===== config.mk =====
export PLATFORM = ihp-sg13g2
export DESIGN_NAME = dmem_stream_ctrl_flat
export DESIGN_NICKNAME = d
export VERILOG_FILES = /design/src/rtl/dmem_stream_ctrl_if.sv /design/src/rtl/dmem_stream_ctrl.sv /design/src/flat_wrapper.sv
export SDC_FILE = /design/constraint.sdc
export NUM_CORES = 1
export LEC_CHECK = 0
export BUFFER_PORTS_ARGS = -buffer_cell sg13g2_buf_1
export CAP_MARGIN = 20
export CORE_MARGIN = 35
export CORE_UTILIZATION = 42
export DETAILED_ROUTE_END_ITERATION = 10
export GPL_TIMING_DRIVEN = 0
export HOLD_SLACK_MARGIN = 0.06
export PLACE_DENSITY = 0.92
export SYNTH_ARGS = -nofsm -noshare
export SYNTH_HDL_FRONTEND = slang
export SYNTH_SLANG_ARGS = --single-unit

===== constraint.sdc =====
create_clock -name clock -period 2.8 [get_ports clock]
set_input_delay 0.56 -clock clock [delete_from_list [all_inputs] [get_ports clock]]
set_output_delay 0.56 -clock clock [all_outputs]
set_load 0.005 [all_outputs]

===== src/rtl/dmem_stream_ctrl_if.sv =====
// dmem_stream_ctrl_if: groups the input stream, output stream and dmem port
// signals used by dmem_stream_ctrl.
//   s_valid/s_ready/s_data : input stream (LOAD source)
//   m_valid/m_ready/m_data : output stream (DUMP sink)
//   mem_wr/mem_addr/mem_din/mem_dout : dmem single port, dout is combinational
// master modport: the controller side; slave modport: stream/dmem side.
interface dmem_stream_ctrl_if #(
  parameter int Nloc  = 64,
  parameter int Dbits = 32
);
  localparam int AW = $clog2(Nloc);

  logic             s_valid;
  logic             s_ready;
  logic [Dbits-1:0] s_data;
  logic             m_valid;
  logic             m_ready;
  logic [Dbits-1:0] m_data;
  logic             mem_wr;
  logic [AW-1:0]    mem_addr;
  logic [Dbits-1:0] mem_din;
  logic [Dbits-1:0] mem_dout;

  modport master (
    input  s_valid, s_data, m_ready, mem_dout,
    output s_ready, m_valid, m_data, mem_wr, mem_addr, mem_din
  );

  modport slave (
    output s_valid, s_data, m_ready, mem_dout,
    input  s_ready, m_valid, m_data, mem_wr, mem_addr, mem_din
  );
endinterface


===== src/rtl/dmem_stream_ctrl.sv =====
// dmem_stream_ctrl: block mover between valid/ready streams and dmem.
//   LOAD: words from the input stream are written to consecutive locations.
//   DUMP: consecutive locations are read through dmem's combinational read
//         path and presented on the output stream.
// Ports:
//   clock, reset_n          : rising-edge clock, async active-low reset
//   start, mode             : start request (sampled in IDLE), 0=LOAD 1=DUMP
//   base_addr, count        : first location and word count (saturates at Nloc)
//   busy, done              : busy in LOAD/DUMP, one-cycle done pulse
//   bus (master modport)    : streams and dmem port
module dmem_stream_ctrl #(
  parameter int Nloc  = 64,
  parameter int Dbits = 32,
  localparam int AW   = $clog2(Nloc)
) (
  input  logic          clock,
  input  logic          reset_n,
  input  logic          start,
  input  logic          mode,
  input  logic [AW-1:0] base_addr,
  input  logic [AW:0]   count,
  output logic          busy,
  output logic          done,
  dmem_stream_ctrl_if.master bus
);

  typedef enum logic [1:0] {
    ST_IDLE = 2'd0,
    ST_LOAD = 2'd1,
    ST_DUMP = 2'd2,
    ST_DONE = 2'd3
  } state_t;

  state_t           r_state;
  logic [AW-1:0]    r_cur_addr;
  logic [AW:0]      r_remaining;
  logic             r_mode;

  logic [AW:0]      w_count_sat;
  logic [AW-1:0]    w_next_addr;
  logic             w_xfer;

  logic             w_busy;
  logic             w_done;
  logic             w_s_ready;
  logic             w_m_valid;
  logic [Dbits-1:0] w_m_data;
  logic             w_mem_wr;
  logic [AW-1:0]    w_mem_addr;
  logic [Dbits-1:0] w_mem_din;

  // Count saturation, wrapping address increment and handshake detection.
  always_comb begin
    if (count > (AW+1)'(Nloc)) begin
      w_count_sat = (AW+1)'(Nloc);
    end else begin
      w_count_sat = count;
    end

    // Explicit wrap so a non-power-of-two Nloc still cycles correctly.
    if (r_cur_addr == AW'(Nloc - 1)) begin
      w_next_addr = {AW{1'b0}};
    end else begin
      w_next_addr = r_cur_addr + AW'(1);
    end

    // s_ready is 1 throughout LOAD and m_valid is 1 throughout DUMP, so a
    // handshake reduces to the far side's valid/ready.
    if (r_mode) begin
      w_xfer = (r_state == ST_DUMP) && bus.m_ready;
    end else begin
      w_xfer = (r_state == ST_LOAD) && bus.s_valid;
    end
  end

  // Transfer FSM with its latched address, remaining count and mode.
  always_ff @(posedge clock or negedge reset_n) begin
    if (!reset_n) begin
      r_state     <= ST_IDLE;
      r_cur_addr  <= {AW{1'b0}};
      r_remaining <= {(AW+1){1'b0}};
      r_mode      <= 1'b0;
    end else begin
      case (r_state)
        ST_IDLE: begin
          if (start) begin
            r_cur_addr  <= base_addr;
            r_remaining <= w_count_sat;
            r_mode      <= mode;
            if (w_count_sat == {(AW+1){1'b0}}) begin
              r_state <= ST_DONE;
            end else if (mode) begin
              r_state <= ST_DUMP;
            end else begin
              r_state <= ST_LOAD;
            end
          end
        end
        ST_LOAD, ST_DUMP: begin
          if (w_xfer) begin
            r_cur_addr  <= w_next_addr;
            r_remaining <= r_remaining - (AW+1)'(1);
            if (r_remaining == (AW+1)'(1)) begin
              r_state <= ST_DONE;
            end
          end
        end
        ST_DONE: begin
          r_state <= ST_IDLE;
        end
        default: begin
          r_state <= ST_IDLE;
        end
      endcase
    end
  end

  // Output decode from the state register; data paths pass straight through
  // so the write and the read are zero-latency.
  always_comb begin
    w_busy     = 1'b0;
    w_done     = 1'b0;
    w_s_ready  = 1'b0;
    w_m_valid  = 1'b0;
    w_m_data   = {Dbits{1'b0}};
    w_mem_wr   = 1'b0;
    w_mem_addr = {AW{1'b0}};
    w_mem_din  = {Dbits{1'b0}};
    case (r_state)
      ST_LOAD: begin
        w_busy     = 1'b1;
        w_s_ready  = 1'b1;
        w_mem_addr = r_cur_addr;
        w_mem_din  = bus.s_data;
        w_mem_wr   = bus.s_valid;
      end
      ST_DUMP: begin
        w_busy     = 1'b1;
        w_m_valid  = 1'b1;
        w_mem_addr = r_cur_addr;
        w_m_data   = bus.mem_dout;
      end
      ST_DONE: begin
        w_done = 1'b1;
      end
      default: begin
        w_busy = 1'b0;
      end
    endcase
  end

  assign busy         = w_busy;
  assign done         = w_done;
  assign bus.s_ready  = w_s_ready;
  assign bus.m_valid  = w_m_valid;
  assign bus.m_data   = w_m_data;
  assign bus.mem_wr   = w_mem_wr;
  assign bus.mem_addr = w_mem_addr;
  assign bus.mem_din  = w_mem_din;

endmodule

===== src/flat_wrapper.sv =====
// flat-port wrapper written by rule: the top's interface ports become plain ports
module dmem_stream_ctrl_flat 
#(
  parameter int Nloc  = 64,
  parameter int Dbits = 32,
  localparam int AW   = $clog2(Nloc)
)
  (clock, reset_n, start, mode, base_addr, count, busy, done, bus_s_valid, bus_s_data, bus_m_ready, bus_mem_dout, bus_s_ready, bus_m_valid, bus_m_data, bus_mem_wr, bus_mem_addr, bus_mem_din);
  dmem_stream_ctrl_if #(.Nloc(Nloc), .Dbits(Dbits)) bus_i ();
  input  logic clock;
  input  logic reset_n;
  input  logic start;
  input  logic mode;
  input  logic [AW-1:0] base_addr;
  input  logic [AW:0] count;
  output logic busy;
  output logic done;
  input wire logic [$bits(bus_i.s_valid)-1:0] bus_s_valid;
  input wire logic [$bits(bus_i.s_data)-1:0] bus_s_data;
  input wire logic [$bits(bus_i.m_ready)-1:0] bus_m_ready;
  input wire logic [$bits(bus_i.mem_dout)-1:0] bus_mem_dout;
  output wire logic [$bits(bus_i.s_ready)-1:0] bus_s_ready;
  output wire logic [$bits(bus_i.m_valid)-1:0] bus_m_valid;
  output wire logic [$bits(bus_i.m_data)-1:0] bus_m_data;
  output wire logic [$bits(bus_i.mem_wr)-1:0] bus_mem_wr;
  output wire logic [$bits(bus_i.mem_addr)-1:0] bus_mem_addr;
  output wire logic [$bits(bus_i.mem_din)-1:0] bus_mem_din;
  assign bus_i.s_valid = bus_s_valid;
  assign bus_i.s_data = bus_s_data;
  assign bus_i.m_ready = bus_m_ready;
  assign bus_i.mem_dout = bus_mem_dout;
  assign bus_s_ready = bus_i.s_ready;
  assign bus_m_valid = bus_i.m_valid;
  assign bus_m_data = bus_i.m_data;
  assign bus_mem_wr = bus_i.mem_wr;
  assign bus_mem_addr = bus_i.mem_addr;
  assign bus_mem_din = bus_i.mem_din;
  dmem_stream_ctrl #(.Nloc(Nloc), .Dbits(Dbits)) u_core (.clock(clock), .reset_n(reset_n), .start(start), .mode(mode), .base_addr(base_addr), .count(count), .busy(busy), .done(done), .bus(bus_i));
endmodule

==> impl_metrics.csv, run 1 <==
group,metric,value,unit
clocking,postCtsResizedCells,0,
synthesis,yosys-top-cells-area,"dfrbpq_1 (31%), and2_1 (27%), o21ai_1 (10%)",
power_and_ir_drop,seq_power_share,31.7,%
route,drtAntennaViolNets,0,
worst_setup_path,cp_cell_sequence,"nor2b_2, buf_4, buf_1, nor2_2, inv_2, buf_8, buf_1, buf_8, buf_1, and2_1, buf_1",
synthesis,yosysWarnings,1,
place,dp_hpwl,11400,um
route,wirelength,12500,um
sta,timing.fmax,431,MHz
run,max_cap_violations,0,
floorplan,initial_core_util,45.2,%
place,gp_congestion,0.686,
sta,rsz0062_at_grt,"no",
clocking,cts_root_buffer,"buf_4",
route,wl_per_cell,33.3,um
layout,nNetsFinal,461,
synthesis,synth_seq_cells,16,
route,drt_iter0_drc,100,
worst_setup_path,crit_buf_inv,8,
floorplan,fp.dieW,147,um
synthesis,synthesis.nets,283,
clocking,cts_buffers,5,
worst_setup_path,crit_top_cell,"buf_1",
sta,slew-limit-headroom,87.2,%
clocking,htreeDepth,2,
worst_setup_path,cp.arrival,1.76,ns
synthesis,synth_top_cell_by_area,"dfrbpq_1",
power_and_ir_drop,comb_power_share,61.2,%
power_and_ir_drop,cellLeakagePower,131,nW
worst_setup_path,path_class,"reg2out",
floorplan,core_area,5550,sq um
place,port_buffers,157,
worst_hold_path,holdCritPathClass,"reg2reg",
sta,fin_crit,2.32,ns
global_route,grt_max_degree,9,
synthesis,synth.most_common_cell,"and2_1",
route,num_vias,2047,
layout,num_antenna_cells,0,
synthesis,avgSynthCellArea,12.6,sq um
synthesis,ys_top_cells_by_count,"and2_1 (76), o21ai_1 (28), dfrbpq_1 (16)",
sta,skew,0.00230,ns
sta,tightestPinTransition,0.320,ns
floorplan,rows,19,
global_route,globalRouteOverflowTotal,0,
sta,drv_slew,0,
floorplan,die_area,21700,sq um
route,first_pass_iters,4,
power_and_ir_drop,power.switching,0.666,mW
synthesis,synth_cells,200,
worst_setup_path,cp_max_fo,8,
global_route,first_global_vias,1822,
worst_setup_path,rrSetupSlack,1.08,ns
power_and_ir_drop,p_int,0.981,mW
place,dpl-instance-area,3750,sq um
sta,hold_viol,0,
sta,fin_tns_setup,0,ns
route,vias_per_cell,5.44,
layout,syn_to_final_growth,52.3,%
sta,setup_violations,0,
worst_setup_path,critPathMaxStageDelay,0.24,ns
worst_setup_path,worst_path_dominant_cell_family,"buffers and inverters",
power_and_ir_drop,clkPwrFrac,7.0,%
global_route,grt_pass1_wl,16300,um
synthesis,yosysSeqAreaShare,31.2,%
sta,period_share,82.8,%
floorplan,tap_cells,0,
layout,fin_area,3820,sq um
power_and_ir_drop,peakVddDrop,4.36,mV
layout,drive_gt1_share,4.26,%
clocking,cts_hold_buf,0,
synthesis,synth_ff_type,"dfrbpq_1",
worst_setup_path,critPathCaptureType,"output port",
run_status,status,"complete, no violations",
sta,drv_fanout,0,
clocking,clk_pin_slew,0.04,ns
global_route,track_usage,7.23,%
worst_setup_path,crit_slowest_cell,"dfrbpq_1",
clocking,cts_max_path_buffers,2,
clocking,cts_tree,"done",
synthesis,netlist_area,2510,sq um
route,drc,0,
clocking,cts_sinks,16,
worst_setup_path,cp.required,2.24,ns
clocking,clk_latency,0.18,ns
power_and_ir_drop,power_density,431,nW/um^2
worst_setup_path,cp-start-kind,"register",
floorplan,io_pins,158,
global_route,antenna_found_initial,0,
clocking,cts_setup_buffers,0,
synthesis,synth_cell_types,24,
synthesis,synth_top_area_share,31.2,%
floorplan,fp.dieH,147,um
power_and_ir_drop,swShare,40.4,%
[worst reg2reg max path, stage delays in order (launching register included)]
cell and delay, ns:
dfrbpq_1 0.24, nor2b_2 0.14, buf_4 0.09, buf_1 0.15, nor2_2 0.13, inv_2 0.06, buf_8 0.08, buf_1 0.18
buf_8 0.13, buf_1 0.16, a22oi_1 0.11, o21ai_1 0.11
[cell type report]
type | count | area (sq um)
clock buffer | 5 | 72.6
timing repair buffer | 171 | 1240
sequential | 16 | 784
buffer | 13 | 167
inverter | 7 | 39.9
fill | 293 | 1730
multi-input combinational | 164 | 1520
[cell usage in the layout, fill, tap and decap left out, types with 5 or more instances in the layout]
cell / n
a22oi_1: 11
nor2b_1: 6
nor2_1: 12
nand2b_1: 5
dfrbpq_1: 16
inv_1: 6
a21oi_1: 8
buf_1: 177
o21ai_1: 28
buf_4: 8
and2_1: 76
[flip-flops by register name, summed over array words and instances (netlist names)]
register	cells
u_core.r_cur_addr	6
u_core.r_mode	1
u_core.r_remaining	7
u_core.r_state	2
[layer usage]
layer | wire length (um) | vias up | part of all wire (%) | track usage (%)
Metal2 | 5460 | 932 | 44 | 15.4
Metal5 | 9 | - | 0.072 | 0
Metal3 | 6640 | 89 | 53 | 13.6
Metal4 | 406 | 2 | 3.2 | 0
Metal1 | - | 1024 | - | -
[final timing paths]
path	end	start	depth (start not counted)
worst max-delay path	bus_mem_addr[5]	u_core.r_state[0]	11
max in group asynchronous	u_core.r_remaining[0]	reset_n	3
worst min register to register	u_core.r_cur_addr[3]	u_core.r_cur_addr[3]	2
min in group asynchronous	u_core.r_state[1]	reset_n	1
worst max register to register	u_core.r_remaining[2]	u_core.r_state[0]	11
worst min-delay path	u_core.r_cur_addr[3]	u_core.r_cur_addr[3]	2
[metrics by stage]
stage / utilization, % / instances / power, mW / setup slack (ns) / hold slack [ns]
2_1_floorplan: - / 200 / 1.11 / 1.43 / 0.261
3_5_place_dp: 67.6 / 371 / 1.52 / 0.688 / 0.281
3_3_place_gp: 65.8 / 357 / 1.45 / 1.24 / 0.274
5_1_grt: 68.9 / 376 / 1.75 / 0.370 / 0.307
4_1_cts: 68.9 / 376 / 1.65 / 0.484 / 0.291
6_report: 68.9 / 376 / 1.65 / 0.481 / 0.292
[cells by family after synthesis]
| family | Yosys count | share of synthesized area [%] |
|---|---|---|
| AND/OR/NAND/NOR | 114 | 40.8 |
| AO/OA/AOI/OAI | 48 | 18.3 |
| buffers and inverters | 20 | 8.24 |
| flip-flops | 16 | 31.2 |
| multiplexers | 2 | 1.45 |
[power by group through the flow]
| stage | clock network, mW | logic [mW] | registers [mW] |
|---|---|---|---|
| final | 0.116 | 1.01 | 0.522 |
| after global routing | 0.127 | 1.09 | 0.528 |
| after CTS | 0.119 | 1.01 | 0.521 |
| after detailed placement | 0 | 0.999 | 0.524 |
| after global placement | 0 | 0.928 | 0.519 |
| after floorplan | 0 | 0.608 | 0.506 |
Note: power is estimated with default switching activity, not from simulation.
==> run 2, diff against run 1 <==
CORE_UTILIZATION = 39   (was 42)
PLACE_DENSITY = 0.87   (was 0.92)
clock period = 2.2 ns   (was 2.8 ns; I/O delays follow)
==> run 2 against run 1 <==
  * Global-route usage decreased by 0.68 points
  * Critical path type unchanged
  * Register-to-register slack lost 0.45 ns
  * Wire length fell by 7.5%
  * Critical path depth unchanged
  * Hold slack worse by 0.0027 ns
  * Worst setup slack got worse by 0.32 ns
  * Clock skew hardly changed
  * Utilization decreased by 5.1 points
==> impl_metrics.csv, run 2 (synthesis gave the netlist of run 1 again) <==
group,metric,value,unit
run_status,status,"complete, no violations",
place,gp_congestion,0.664,
layout,fin_area,3860,sq um
sta,fin_tns_setup,0,ns
layout,fillerInstances,352,
floorplan,core_area,6060,sq um
layout,nNetsFinal,466,
worst_setup_path,rr_endpoint,"u_core.r_cur_addr[2]",
layout,top_regs,"u_core.r_remaining x7, u_core.r_cur_addr x6, u_core.r_state x2",
clocking,cts_max_path_buffers,2,
route,drc,0,
worst_setup_path,path_class,"reg2out",
sta,hold_viol,0,
clocking,htreeDepth,2,
worst_setup_path,rr_startpoint,"u_core.r_state[1]",
floorplan,fp.dieH,150,um
clocking,cts_root_buffer,"buf_4",
layout,layout_commonest_cell,"buf_1",
power_and_ir_drop,cellLeakagePower,155,nW
clocking,clk_pin_slew,0.04,ns
layout,final_util,63.8,%
clocking,cts_buffers,5,
route,first_pass_iters,4,
sta,rsz0062_at_grt,"no",
route,drtAntennaViolNets,0,
worst_setup_path,cp-start-kind,"register",
floorplan,initial_core_util,41.4,%
route,wirelength,11600,um
sta,period_share,92.4,%
place,post-place-ws,0.210,ns
worst_setup_path,setup.worst_path.start,"u_core.r_state[0]",
floorplan,tap_cells,0,
sta,tightestPinTransition,0.314,ns
layout,layout_common_cells,"buf_1 (180), and2_1 (76), o21ai_1 (28)",
power_and_ir_drop,peakVddDrop,4.61,mV
floorplan,io_pins,158,
worst_setup_path,cp.arrival,1.59,ns
run,max_cap_violations,0,
worst_hold_path,holdCritPathClass,"reg2reg",
sta,drv_slew,0,
clocking,cts_tree,"done",
clocking,clk_latency,0.18,ns
sta,drv_fanout,0,
worst_setup_path,critPathMaxStageDelay,0.24,ns
worst_setup_path,cp.required,1.76,ns
route,vias_per_cell,5.04,
floorplan,die_area,22600,sq um
sta,timing.fmax,492,MHz
worst_setup_path,critPathCaptureType,"output port",
worst_setup_path,cp_cell_sequence,"nor2b_2, buf_4, buf_1, nor2_2, inv_2, buf_8, buf_2, buf_8, buf_2, and2_1, buf_1",
global_route,grt_max_degree,9,
floorplan,fp.dieW,150,um
worst_hold_path,min_from,"u_core.r_cur_addr[3]",
sta,fin_crit,2.03,ns
power_and_ir_drop,power_density,541,nW/um^2
global_route,track_usage,6.54,%
layout,syn_to_final_growth,53.9,%
route,wl_per_cell,30.4,um
clocking,cts_sinks,16,
route,drt_iter0_drc,108,
sta,setup_violations,0,
global_route,grt_pass1_wl,15200,um
place,dpl-instance-area,3750,sq um
worst_setup_path,crit_slowest_cell,"dfrbpq_1",
sta,skew,0.00245,ns
layout,seqCellArea,784,sq um
layout,largest_register,"u_core.r_remaining",
sta,hold_ws,0.289,ns
sta,slew-limit-headroom,87.5,%
place,port_buffers,157,
layout,multi_input_area,1520,sq um
global_route,first_global_vias,1809,
power_and_ir_drop,p_total,2.09,mW
sta,finalWorstSetupSlack,0.166,ns
worst_setup_path,rrSetupSlack,0.63,ns
worst_setup_path,cp_max_fo,8,
place,place_inst,371,
floorplan,rows,20,
layout,num_antenna_cells,0,
layout,drive_gt1_share,4.72,%
layout,largest_reg_flops,7,
route,num_vias,1920,
worst_setup_path,crit_end,"bus_mem_addr[5]",
place,dp_hpwl,10600,um
global_route,globalRouteOverflowTotal,0,
global_route,antenna_found_initial,0,
layout,fin_cells,381,
worst_setup_path,worst_r2r_path_depth,9,
-- run 2: cell types whose count changed in the layout (fill, tap and decap cells not counted), sizes merged --
cell and change:
buf +5
-- run 2: metal layers --
layer,wire [um],global-route usage (%)
Metal2,5490,14.7
Metal5,0,0
Metal3,5940,11.7
Metal4,152,0
-- run 2: worst max-delay path: cells and delay by family (launching register included) --
family / cells / cell delay (ns)
simple gates: 3 / 0.38
flops: 1 / 0.24
buf+inv: 8 / 0.81
-- run 2: worst min path at each step --
stage / slack (ns) / end / cells past startpoint
2_1_floorplan: 0.26 / u_core.r_cur_addr[3] / 2
3_3_place_gp: 0.28 / u_core.r_cur_addr[3] / 2
3_5_place_dp: 0.28 / u_core.r_cur_addr[3] / 2
4_1_cts: 0.29 / u_core.r_cur_addr[3] / 2
5_1_grt: 0.32 / u_core.r_cur_addr[3] / 2
6_report: 0.29 / u_core.r_cur_addr[3] / 2
-- run 2: cell type report --
type,instances,share of cell area [%]
multi-input cells,164,39.3
repair buffers,176,33.1
flip-flops and latches,16,20.3
plain buffers,13,4.32
clock buffers,5,1.88
inverters,7,1.03
-- run 2: where the power goes --
part | switching, mW | internal [mW] | total, mW
combinational | 0.674 | 0.604 | 1.28
clock | 0.0658 | 0.0832 | 0.149
sequential | 0.0786 | 0.585 | 0.663
-- run 2: what timing repair did --
item | CTS | global route
gates resized for setup | 1 | 1
hold buffers | 0 | 0
setup buffers | 0 | 5
setup endpoints to repair | 2 | 2
hold endpoints to repair | 0 | 0
pin swaps | 0 | 1
==> run 3, diff against run 2 <==
CORE_MARGIN = unset   (was 35)
==> run 3 against run 2 <==
  * Worst setup slack gained 0.018 ns
  * Critical path depth is the same
  * Non-clock buffer count shrank 2
  * Clock-buffer cell count is the same
  * Final cell count shrank 0.52%
  * Sequential share of layout area grew 0.076 points
  * Flip-flop and latch count is the same
  * Cell area shrank 0.38%
  * Critical path type unchanged
  * Largest power group unchanged
==> impl_metrics.csv, run 3 (synthesis gave the netlist of run 1 again) <==
group,metric,value,unit
run_status,status,"complete, no violations",
sta,setup_violations,0,
sta,hold_viol,0,
place,dp_hpwl,8680,um
floorplan,tap_cells,0,
sta,timing.fmax,496,MHz
route,first_pass_iters,4,
layout,syn_to_final_growth,53.3,%
floorplan,fp.dieW,115,um
route,drc,0,
floorplan,fp.dieH,115,um
floorplan,rows,20,
clocking,clk_latency,0.18,ns
sta,skew,0.00333,ns
worst_setup_path,critPathCaptureType,"output port",
global_route,globalRouteOverflowTotal,0,
layout,layout_common_cells,"buf_1 (178), and2_1 (76), o21ai_1 (28)",
floorplan,die_area,13300,sq um
clocking,cts_max_path_buffers,2,
global_route,grt_pass1_wl,14500,um
worst_hold_path,holdCritPathClass,"reg2reg",
run,max_cap_violations,0,
power_and_ir_drop,p_total,2.07,mW
worst_setup_path,cp.required,1.76,ns
route,drtAntennaViolNets,0,
layout,largest_register,"u_core.r_remaining",
power_and_ir_drop,peakVddDrop,7.64,mV
layout,largest_reg_flops,7,
layout,layout_commonest_cell,"buf_1",
layout,top_regs,"u_core.r_remaining x7, u_core.r_cur_addr x6, u_core.r_state x2",
global_route,first_global_vias,1857,
sta,tightestPinTransition,0.326,ns
power_and_ir_drop,cellLeakagePower,156,nW
sta,fin_tns_setup,0,ns
clocking,clk_pin_slew,0.04,ns
clocking,cts_root_buffer,"buf_4",
worst_setup_path,rrSetupSlack,0.59,ns
sta,drv_slew,0,
clocking,cts_hold_buf,0,
clocking,htreeDepth,2,
worst_setup_path,cp-start-kind,"register",
place,gp_congestion,0.706,
sta,drv_fanout,0,
sta,fin_crit,2.02,ns
global_route,grt_max_degree,9,
worst_setup_path,cp.arrival,1.58,ns
global_route,track_usage,9.87,%
sta,period_share,91.6,%
layout,nNetsFinal,464,
global_route,antenna_found_initial,0,
place,port_buffers,157,
route,drt_iter0_drc,153,
floorplan,io_pins,158,
floorplan,core_area,6020,sq um
clocking,cts_tree,"done",
worst_setup_path,path_class,"reg2out",
route,wl_per_cell,25.9,um
floorplan,initial_core_util,41.7,%
layout,num_antenna_cells,0,
clocking,cts_sinks,16,
sta,rsz0062_at_grt,"no",
route,wirelength,9810,um
clocking,cts_buffers,5,
layout,drive_gt1_share,4.75,%
sta,slew-limit-headroom,87.0,%
route,num_vias,1989,
route,vias_per_cell,5.25,
worst_setup_path,cp_max_fo,8,
power_and_ir_drop,power_density,538,nW/um^2
[run 3: path summary, 6_finish.rpt]
kind / start / end / cells past startpoint
max: u_core.r_state[0] / bus_mem_addr[5] / 11
min: u_core.r_cur_addr[3] / u_core.r_cur_addr[3] / 2
max reg2reg: u_core.r_state[1] / u_core.r_cur_addr[2] / 9
min reg2reg: u_core.r_cur_addr[3] / u_core.r_cur_addr[3] / 2
max in group asynchronous: reset_n / u_core.r_remaining[5] / 3
min in group asynchronous: reset_n / u_core.r_state[1] / 1
[run 3: critical path: stages, from the launching register on]
cell and delay, ns:
dfrbpq_1 0.25, nor2b_2 0.14, buf_4 0.10, buf_2 0.11, nor2_2 0.08, inv_2 0.05, buf_8 0.07, buf_2 0.12
buf_8 0.10, buf_1 0.16, and2_1 0.13, buf_1 0.08
[run 3: layer usage]
metal / global-route usage [%] / vias to the layer above / wire length, um
Metal1: - / 1036 / -
Metal2: 22.2 / 878 / 4180
Metal3: 17.8 / 73 / 5210
Metal4: 0 / 2 / 403
Metal5: 0 / - / 8
[run 3: area by class of cell]
cell class,instances,area (sq um)
Buffer,13,167
Sequential cell,16,784
Clock buffer,5,72.6
Inverter,7,39.9
Multi-Input combinational cell,164,1520
Fill cell,334,2170
Timing Repair Buffer,174,1270
[run 3: where the power goes]
group / switching (mW) / total [mW] / internal (mW)
Clock: 0.0686 / 0.152 / 0.0832
Combinational: 0.661 / 1.26 / 0.596
Sequential: 0.0784 / 0.663 / 0.585
Total: 0.808 / 2.07 / 1.26
[run 3: metrics by stage]
| step | hold WS (ns) | instances | setup slack, ns | instance area (sq um) | util (%) |
|---|---|---|---|---|---|
| finish | 0.294 | 379 | 0.185 | 3850 | 63.9 |
| global route | 0.319 | 379 | 0.0433 | 3850 | 63.9 |
| CTS | 0.295 | 376 | 0.0401 | 3830 | 63.5 |
| detailed placement | 0.284 | 371 | 0.171 | 3750 | 62.3 |
| global placement | 0.274 | 357 | 0.764 | 3650 | 60.6 |
| floorplan | 0.261 | 200 | 0.951 | 2510 | - |
[run 3: what timing repair did]
item | in CTS | in global routing
setup buffers | 0 | 3
pin swaps | 0 | 1
endpoints found under the hold margin | 0 | 0
gates resized for setup | 1 | 1
setup endpoints to repair | 2 | 2
